File: config.mk
export PLATFORM = asap7
export DESIGN_NAME = multicycle_ctrl_fsm
export DESIGN_NICKNAME = d
export VERILOG_FILES = /design/src/rtl/ctrl_pkg.sv /design/src/rtl/ctrl_decode.sv /design/src/rtl/multicycle_ctrl_fsm.sv
export SDC_FILE = /design/constraint.sdc
export NUM_CORES = 1
export LEC_CHECK = 0
export BUFFER_PORTS_ARGS = -buffer_cell BUFx2_ASAP7_75t_R
export CORE_MARGIN = 2
export CORE_UTILIZATION = 44
export CORNER = WC
export DETAILED_ROUTE_END_ITERATION = 10
export GPL_ROUTABILITY_DRIVEN = 0
export PLACE_DENSITY_LB_ADDON = 0.05
export SLEW_MARGIN = 20
export SYNTH_ARGS = -nofsm -noshare
export SYNTH_HDL_FRONTEND = slang
export SYNTH_SLANG_ARGS = --single-unit
File: constraint.sdc
# times in ps, capacitances in fF
create_clock -name clock -period 507 [get_ports clock]
set_clock_uncertainty 20 [all_clocks]
set_input_delay 50.7 -clock clock [delete_from_list [all_inputs] [get_ports clock]]
set_output_delay 50.7 -clock clock [all_outputs]
set_load 2 [all_outputs]
File: src/rtl/ctrl_pkg.sv
// Shared encodings for the multi-cycle controller: opcodes, datapath mux selects and FSM states.
package ctrl_pkg;

    typedef enum logic [2:0] {
        T0     = 3'd0,
        T1     = 3'd1,
        T2     = 3'd2,
        T3     = 3'd3,
        HALTED = 3'd4
    } state_t;

    // Opcodes are held 32 bits wide so they compare cleanly against any OPCODE_W.
    localparam logic [31:0] OP_LD   = 32'd0;
    localparam logic [31:0] OP_ST   = 32'd1;
    localparam logic [31:0] OP_MVNZ = 32'd2;
    localparam logic [31:0] OP_MV   = 32'd3;
    localparam logic [31:0] OP_MVI  = 32'd4;
    localparam logic [31:0] OP_ADD  = 32'd5;
    localparam logic [31:0] OP_SUB  = 32'd6;
    localparam logic [31:0] OP_OR   = 32'd7;
    localparam logic [31:0] OP_SLT  = 32'd8;
    localparam logic [31:0] OP_SLL  = 32'd9;
    localparam logic [31:0] OP_SRL  = 32'd10;
    localparam logic [31:0] OP_JMP  = 32'd11;
    localparam logic [31:0] OP_HALT = 32'd15;

    localparam logic [1:0] SEL_DIN = 2'b00;
    localparam logic [1:0] SEL_REG = 2'b01;
    localparam logic [1:0] SEL_PC  = 2'b10;
    localparam logic [1:0] SEL_G   = 2'b11;

endpackage

File: src/rtl/ctrl_decode.sv
// Combinational step decode: (state, instruction fields, handshakes) -> datapath controls
// plus the done / halt / stall hints the state register uses to pick the next step.
module ctrl_decode
    import ctrl_pkg::*;
#(
    parameter int REG_ADDR_W = 3,
    parameter int NUM_REGS   = 7,
    parameter int OPCODE_W   = 4
) (
    input  state_t                state,
    input  logic [OPCODE_W-1:0]   opcode,
    input  logic [REG_ADDR_W-1:0] rx,
    input  logic [REG_ADDR_W-1:0] ry,
    input  logic                  g_nonzero,
    input  logic                  mem_ready,
    output logic                  ir_in,
    output logic                  addr_in,
    output logic                  dout_in,
    output logic                  mem_write,
    output logic                  g_in,
    output logic                  a_in,
    output logic                  incr_pc,
    output logic                  pc_in,
    output logic [1:0]            mux_sel,
    output logic [OPCODE_W-1:0]   alu_op,
    output logic [NUM_REGS-1:0]   reg_in,
    output logic [REG_ADDR_W-1:0] reg_out,
    output logic                  done,
    output logic                  halt_next,
    output logic                  stall,
    output logic                  busy,
    output logic                  halted,
    output logic                  illegal
);

    logic [31:0] op_v;
    logic [31:0] rx_v;
    logic        wr_en;
    logic        bad_op;

    assign op_v = 32'(opcode);
    assign rx_v = 32'(rx);

    always_comb begin
        ir_in     = 1'b0;
        addr_in   = 1'b0;
        dout_in   = 1'b0;
        mem_write = 1'b0;
        g_in      = 1'b0;
        a_in      = 1'b0;
        incr_pc   = 1'b0;
        pc_in     = 1'b0;
        mux_sel   = SEL_DIN;
        alu_op    = '0;
        reg_out   = '0;
        done      = 1'b0;
        halt_next = 1'b0;
        stall     = 1'b0;
        halted    = 1'b0;
        wr_en     = 1'b0;
        bad_op    = 1'b0;

        case (state)
            T0: begin
                ir_in   = 1'b1;
                incr_pc = 1'b1;
            end
            T1: begin
                case (op_v)
                    OP_ADD, OP_SUB, OP_OR, OP_SLT, OP_SLL, OP_SRL: begin
                        reg_out = rx;
                        mux_sel = SEL_REG;
                        a_in    = 1'b1;
                    end
                    OP_LD, OP_ST: begin
                        reg_out = ry;
                        mux_sel = SEL_REG;
                        addr_in = 1'b1;
                    end
                    OP_MV: begin
                        wr_en   = 1'b1;
                        reg_out = ry;
                        mux_sel = SEL_REG;
                        done    = 1'b1;
                    end
                    OP_MVNZ: begin
                        done = 1'b1;
                        if (g_nonzero) begin
                            wr_en   = 1'b1;
                            reg_out = ry;
                            mux_sel = SEL_REG;
                        end
                    end
                    OP_MVI: begin
                        mux_sel = SEL_PC;
                        addr_in = 1'b1;
                    end
                    OP_JMP: begin
                        reg_out = ry;
                        mux_sel = SEL_REG;
                        pc_in   = 1'b1;
                        done    = 1'b1;
                    end
                    OP_HALT: begin
                        done      = 1'b1;
                        halt_next = 1'b1;
                    end
                    default: begin
                        bad_op = 1'b1;
                        done   = 1'b1;
                    end
                endcase
            end
            T2: begin
                case (op_v)
                    OP_ADD, OP_SUB, OP_OR, OP_SLT, OP_SLL, OP_SRL: begin
                        reg_out = ry;
                        mux_sel = SEL_REG;
                        alu_op  = opcode;
                        g_in    = 1'b1;
                    end
                    OP_LD: begin
                        wr_en = mem_ready;
                        done  = mem_ready;
                        stall = ~mem_ready;
                    end
                    OP_ST: begin
                        reg_out   = rx;
                        mux_sel   = SEL_REG;
                        dout_in   = 1'b1;
                        mem_write = 1'b1;
                        done      = mem_ready;
                        stall     = ~mem_ready;
                    end
                    OP_MVI: begin
                        wr_en   = mem_ready;
                        incr_pc = mem_ready;
                        done    = mem_ready;
                        stall   = ~mem_ready;
                    end
                    // Not reachable for single-step opcodes; finishing keeps the FSM from wandering.
                    default: done = 1'b1;
                endcase
            end
            T3: begin
                case (op_v)
                    OP_ADD, OP_SUB, OP_OR, OP_SLT, OP_SLL, OP_SRL: begin
                        wr_en   = 1'b1;
                        mux_sel = SEL_G;
                        done    = 1'b1;
                    end
                    default: done = 1'b1;
                endcase
            end
            HALTED: halted = 1'b1;
            default: ;
        endcase

        // Out-of-range Rx suppresses the write but lets the instruction finish.
        reg_in = '0;
        for (int i = 0; i < NUM_REGS; i++) begin
            if (wr_en && rx_v == 32'(i)) reg_in[i] = 1'b1;
        end
        illegal = bad_op | (wr_en && rx_v >= 32'(NUM_REGS));
    end

    assign busy = (state != T0) && (state != HALTED);

endmodule

File: src/rtl/multicycle_ctrl_fsm.sv
// Multi-cycle processor control unit: holds the step register and applies the transition
// precedence; all datapath controls are decoded from state and IR by ctrl_decode.
module multicycle_ctrl_fsm
    import ctrl_pkg::*;
#(
    parameter int REG_ADDR_W = 3,
    parameter int NUM_REGS   = 7,
    parameter int OPCODE_W   = 4,
    parameter int IR_W       = OPCODE_W + 2*REG_ADDR_W
) (
    input  logic                  clock,
    input  logic                  reset,
    input  logic                  run,
    input  logic [IR_W-1:0]       ir,
    input  logic                  g_nonzero,
    input  logic                  mem_ready,
    output logic                  ir_in,
    output logic                  addr_in,
    output logic                  dout_in,
    output logic                  mem_write,
    output logic                  g_in,
    output logic                  a_in,
    output logic                  incr_pc,
    output logic                  pc_in,
    output logic [1:0]            mux_sel,
    output logic [OPCODE_W-1:0]   alu_op,
    output logic [NUM_REGS-1:0]   reg_in,
    output logic [REG_ADDR_W-1:0] reg_out,
    output logic                  done,
    output logic                  busy,
    output logic                  halted,
    output logic                  illegal
);

    state_t state;
    logic   halt_next;
    logic   stall;

    ctrl_decode #(
        .REG_ADDR_W (REG_ADDR_W),
        .NUM_REGS   (NUM_REGS),
        .OPCODE_W   (OPCODE_W)
    ) u_decode (
        .state     (state),
        .opcode    (ir[IR_W-1 -: OPCODE_W]),
        .rx        (ir[2*REG_ADDR_W-1 -: REG_ADDR_W]),
        .ry        (ir[REG_ADDR_W-1:0]),
        .g_nonzero (g_nonzero),
        .mem_ready (mem_ready),
        .ir_in     (ir_in),
        .addr_in   (addr_in),
        .dout_in   (dout_in),
        .mem_write (mem_write),
        .g_in      (g_in),
        .a_in      (a_in),
        .incr_pc   (incr_pc),
        .pc_in     (pc_in),
        .mux_sel   (mux_sel),
        .alu_op    (alu_op),
        .reg_in    (reg_in),
        .reg_out   (reg_out),
        .done      (done),
        .halt_next (halt_next),
        .stall     (stall),
        .busy      (busy),
        .halted    (halted),
        .illegal   (illegal)
    );

    // HALTED is sticky until reset; run is not consulted there.
    always_ff @(posedge clock or posedge reset) begin
        if (reset) begin
            state <= T0;
        end else if (run && state != HALTED) begin
            if (done) begin
                state <= halt_next ? HALTED : T0;
            end else if (!stall) begin
                case (state)
                    T0:      state <= T1;
                    T1:      state <= T2;
                    T2:      state <= T3;
                    default: state <= T0;
                endcase
            end
        end
    end

endmodule

# --- Word level (Yosys, flattened, before mapping) ---
# Cells that the tools add are included.
classes:
  n_bitwise: 2
  n_eq_ne: 24
  n_lt_le_gt_ge: 1
  reduce_logical: 23
  muxes: 48
op_table:
  columns: ["cell", "count"]
  rows:
  - ["32-bit logical NOT", 2]
  - ["1-bit two-way mux", 30]
  - ["4-bit == test, second input constant", 5]
  - ["2-bit case mux with 3 select lines", 3]
  - ["4-bit by 3-bit == test with 1-bit output, second input constant", 4]
  - ["13-bit OR reduction", 1]
  - ["3-bit by 2-bit == test with 1-bit output, second input constant", 4]
  - ["3-bit == test, second input constant", 4]
  - ["3-bit two-way mux", 4]
  - ["3-bit case mux with 2 select lines", 2]
  - ["1-bit logical AND", 10]
  - ["10-bit OR reduction", 1]
  - ["3-bit case mux with 3 select lines", 1]
  - ["9-bit OR reduction", 1]
  - ["4-bit by 2-bit == test with 1-bit output, second input constant", 2]
  - ["4-bit two-way mux", 2]
  - ["7-bit OR reduction", 1]
  - ["3-bit by 1-bit == test with 1-bit output, second input constant", 2]
  - ["1-bit case mux with 2 select lines", 3]
  - ["1-bit case mux with 3 select lines", 2]
  - ["6-bit OR reduction", 1]
  - ["4-bit by 1-bit == test with 1-bit output, second input constant", 1]
  - ["4-bit OR reduction", 1]
  - ["3-bit greater-or-equal comparator, second input constant", 1]
  - ["other kinds (10)", 10]
totals:
  register_bits: 3
  in_bits: 15
  output_inout_bits: 28

# --- Longest topological paths before layout ---
depth:
  ltp_word: 6
  mapped_depth: 7
  depth_no_buf: 5

# --- By module ---
# Synthesis repeated with hierarchy kept, for this count alone.
unflattened:
  hier_cells: 106
  hier_area_um2: 10.818
modules_own_cells:
  columns: ["mod", "cells_each", "seq_area_each_um2", "instances", "area_per_inst_um2"]
  rows:
  - ["ctrl_decode", 85, 0.000, 1, 8.092]
  - ["multicycle_ctrl_fsm", 21, 1.137, 1, 2.726]

# --- Worst setup path before layout ---
# OpenSTA, ideal clock, no wires.
synth_path:
  kind: "register -> output"
  startpoint: "register state[0]"
  endpoint: "output port illegal"
  stages_incl_launch_ff: 7
  path_buffers: 1
  required_ps: 436.3
  t_arrival_ps: 368.7
  path_slack_ps: 67.6
  cell_sequence: "DFFASRHQNx1 > INVx1 > AND3x2 > AO33x2 > OA21x2 > AO32x1 > BUFx2"
synth_via:
  elab_chain_cells: 4
  elab_cells_between_ends: 7
  classes_between: "eq/ne: 3; mux: 2; bitwise: 1; reduce/logical: 1"
synth_rtl:
  columns: ["item", "line", "rtl"]
  rows:
  - ["from (decl)", "multicycle_ctrl_fsm.sv:35", "state_t state;"]
  - ["from (signal assigned)", "multicycle_ctrl_fsm.sv:76", "state <= halt_next ? HALTED : T0;"]
  - ["3-bit by 2-bit == test with 1-bit output / 3-bit by 1-bit == test with 1-bit output (equally long branches)", "ctrl_decode.sv:63", "case (state)"]
  - ["1-bit case mux with 3 select lines", "ctrl_decode.sv:63", null]
  - ["1-bit logical AND", "ctrl_decode.sv:164", "illegal = bad_op | (wr_en && rx_v >= 32'(NUM_REGS));"]
  - ["1-bit OR *", "ctrl_decode.sv:164", null]
  - ["to (decl)", "multicycle_ctrl_fsm.sv:32", "output logic illegal"]
# Mark *: on every way between the ends. The rest lies on a longest branch, timed or not.

# --- Worst setup path after layout ---
# Ends and elaborated chain as after synthesis.

==> qor.yml <==
outcome:
  status: "complete, no violations"
routing:
  vias: 993
  wl_per_cell_um: 1.748
  maxUsedRoutingLayer: "M5"
  drtIter0Drc: 17
  m2_length_um: 93
  m3_length_um: 116
  vias_per_cell: 6.092
  firstDrtPassIters: 2
  ant_nets: 0
  m4WireLength_um: 41
  routed_wirelength_um: 285
  drc: 0
timing:
  hold_slack_ps: 13.83
  finalHoldViolations: 0
  fin_crit_sh: 0.9742
  rsz0062_at_grt: "false"
  finalSetupViolCount: 0
  slew_viol_final: 0
  worst_pin_slew_ps: 81.74
  max_freq_mhz: 2025
  period_needed_ps: 493.9
  maxSlewHeadroom: 0.7446
  fin_setup_tns_ps: 0
place:
  portBuffers: 42
  dp_hpwl_um: 244.8
  place_area_um2: 12.39
  dpl.cell_count: 158
synthesis:
  ys_ff_latch: 3
  syn_area_um2: 8.835
  yosys_warnings: 1
  ys_seq_area_frac: 0.1287
  synth.distinct_cells: 32
  syn_inst: 87
  syn_avg_cell_area_um2: 0.1016
critical_path:
  critPathKind: "reg2out"
  path_max_fanout: 8
  timing.rr.end: "state[0]"
  arrival_ps: 423
  crit_path_start: "state[0]"
  path_delay_family: "compound AO/OA/AOI/OAI gates"
  crit_path_start_kind: "flip-flop"
  timing.rr.start: "state[1]"
  reg2reg_depth: 6
  slowest_stage: "DFFASRHQNx1"
  crit_cells: 6
  end_kind: "primary output"
  crit_end: "illegal"
  cp.required_ps: 436
  cp_cell_sequence: "INVx2, AND3x4, AO33x2, OA21x2, AO32x1, BUFx2"
  crit_buf_inv: 2
  cpPeakStageDelay_ps: 101
  reg2reg_setup_slack_ps: 89
layout:
  largest_reg_flops: 3
  area_growth_pct: 45.72
  final_common_cell: "BUFx2"
  final-instance-count-excl-fill: 163
  fin_area_um2: 12.87
  top_regs: "state (3)"
  layout_common_cells: "50 x BUFx2, 12 x AND3x1, 11 x INVx1"
  diodes: 0
  drive_gt1_frac: 0.5954
  fin_nets: 147
  n_fill_cell: 130
  top_register: "state"
flow_run:
  drv_cap: 0
floorplan:
  initial_utilization: 0.4619
  io_pins: 43
  rows: 16
  core_area_um2: 19.13
  die_w_um: 8.481
  die_y_um: 8.481
  dieArea_um2: 71.93
clocking:
  clock_sinks: 3
  clk_latency_ps: 50
  cts_made_buffers: 3
  cts_tree: "done"
  cts_buffer_depth: 2
  htree_num_levels: 1
  clkTransAtPathRegs_ps: 15
  clock-root-buffer: "BUFx2"
  cts_setup_buffers: 0
pwr:
  swShare: 0.4571
  vdd_ir_drop_max_mv: 1.973
  powerDensity_nw_per_um2: 5363
  p_clk_frac: 0.131
  p_switching_mw: 0.03156
  seqPwrFrac: 0.124
  p_int_mw: 0.03731
  leakage_nw: 178.4
  comb_power_share: 0.745
grt:
  grt_pass1_wl_um: 437
  grt_max_degree: 11
  first_global_vias: 898
  grt-ovfl-total: 0
  grt.total_usage: 0.04717
min_path:
  hp-class: "in2async"
-- power by group through the flow --
stage / clock (mW) / sequential (mW) / combinational [mW]
6_report: 0.00902 / 0.00856 / 0.0515
5_1_grt: 0.00969 / 0.00862 / 0.0541
4_1_cts: 0.00905 / 0.00811 / 0.0509
2_1_floorplan: 0 / 0.00833 / 0.0368
3_3_place_gp: 0 / 0.00808 / 0.0505
3_5_place_dp: 0 / 0.00819 / 0.0507
-- timing repair --
action | CTS | global route
hold endpoints to repair | 3 | 0
endpoints found under the setup margin | 0 | 4
hold buffers | 1 | 0
resized for setup | 0 | 2
-- synth_stat cells, drive strengths merged --
library cell | n | share of area
OR2 | 1 | 0.0099
AO33 | 1 | 0.017
AND4 | 2 | 0.025
AO22 | 3 | 0.050
NOR2 | 4 | 0.040
AND2 | 9 | 0.089
DFFASRHQN | 3 | 0.13
NAND2 | 3 | 0.036
BUF | 8 | 0.084
OA211 | 1 | 0.013
TIEHI | 1 | 0.0050
OAI22 | 1 | 0.017
AOI211 | 1 | 0.020
OR4 | 1 | 0.012
INV | 13 | 0.066
AO21 | 3 | 0.030
AOI21 | 1 | 0.013
OR5 | 1 | 0.013
AND3 | 14 | 0.14
OAI21 | 2 | 0.026
AO32 | 2 | 0.026
OA33 | 1 | 0.017
OA21 | 6 | 0.069
AND5 | 1 | 0.013
OR3 | 4 | 0.040
-- cell families (layout without fill, tap and decap cells) --
family                 Yosys count  in the layout  synth area share
AND/OR/NAND/NOR                 40             40            0.4191
buffers and inverters           21             63            0.1502
flip-flops                       3              3            0.1287
other                            1              3          0.004950
AO/OA/AOI/OAI                   22             22            0.2970
-- worst min path at each step --
stage	from	endpoint	slack, ps
after CTS	reset	state[1]	15
after global placement	reset	state[2]	41
after global routing	reset	state[1]	13
final	reset	state[2]	14
after detailed placement	reset	state[1]	41
after floorplan	reset	state[0]	13
-- cell type report --
cell class	count	area [um2]	share of cell area
Timing Repair Buffer	46	3.353	0.2605
Tie cell	3	0.1312	0.01019
Multi-Input combinational cell	62	6.430	0.4994
Tap cell	32	0.9331	0.07248
Inverter	13	0.5978	0.04643
Sequential cell	3	1.137	0.08834
Clock buffer	4	0.2916	0.02265
-- routing by layer --
metal	track usage	vias to the layer above
M1	-	391
M2	0.09873	498
M3	0.08378	79
M4	0.02229	25
M5	0.02735	0
M6	0	0
M7	0	-
-- per-stage QoR --
| stage | total power [mW] | utilization | worst slack [ps] |
|---|---|---|---|
| global route | 0.07244 | 0.6730 | 1.110 |
| detailed placement | 0.05889 | 0.6479 | 67.60 |
| finish | 0.06905 | 0.6730 | 13.09 |
| global placement | 0.05858 | 0.6479 | 66.36 |
| floorplan | 0.04510 | - | 67.58 |
| CTS | 0.06811 | 0.6669 | 11.32 |
-- worst reg2reg max path, delay by kind of cell (launching register included) --
family | cells | stage delay (ps)
AO/OA/AOI/OAI | 3 | 104
buffers and inverters | 1 | 56
flip-flops | 1 | 106
AND/OR/NAND/NOR | 2 | 101
Power figures use the tool's default switching activity.
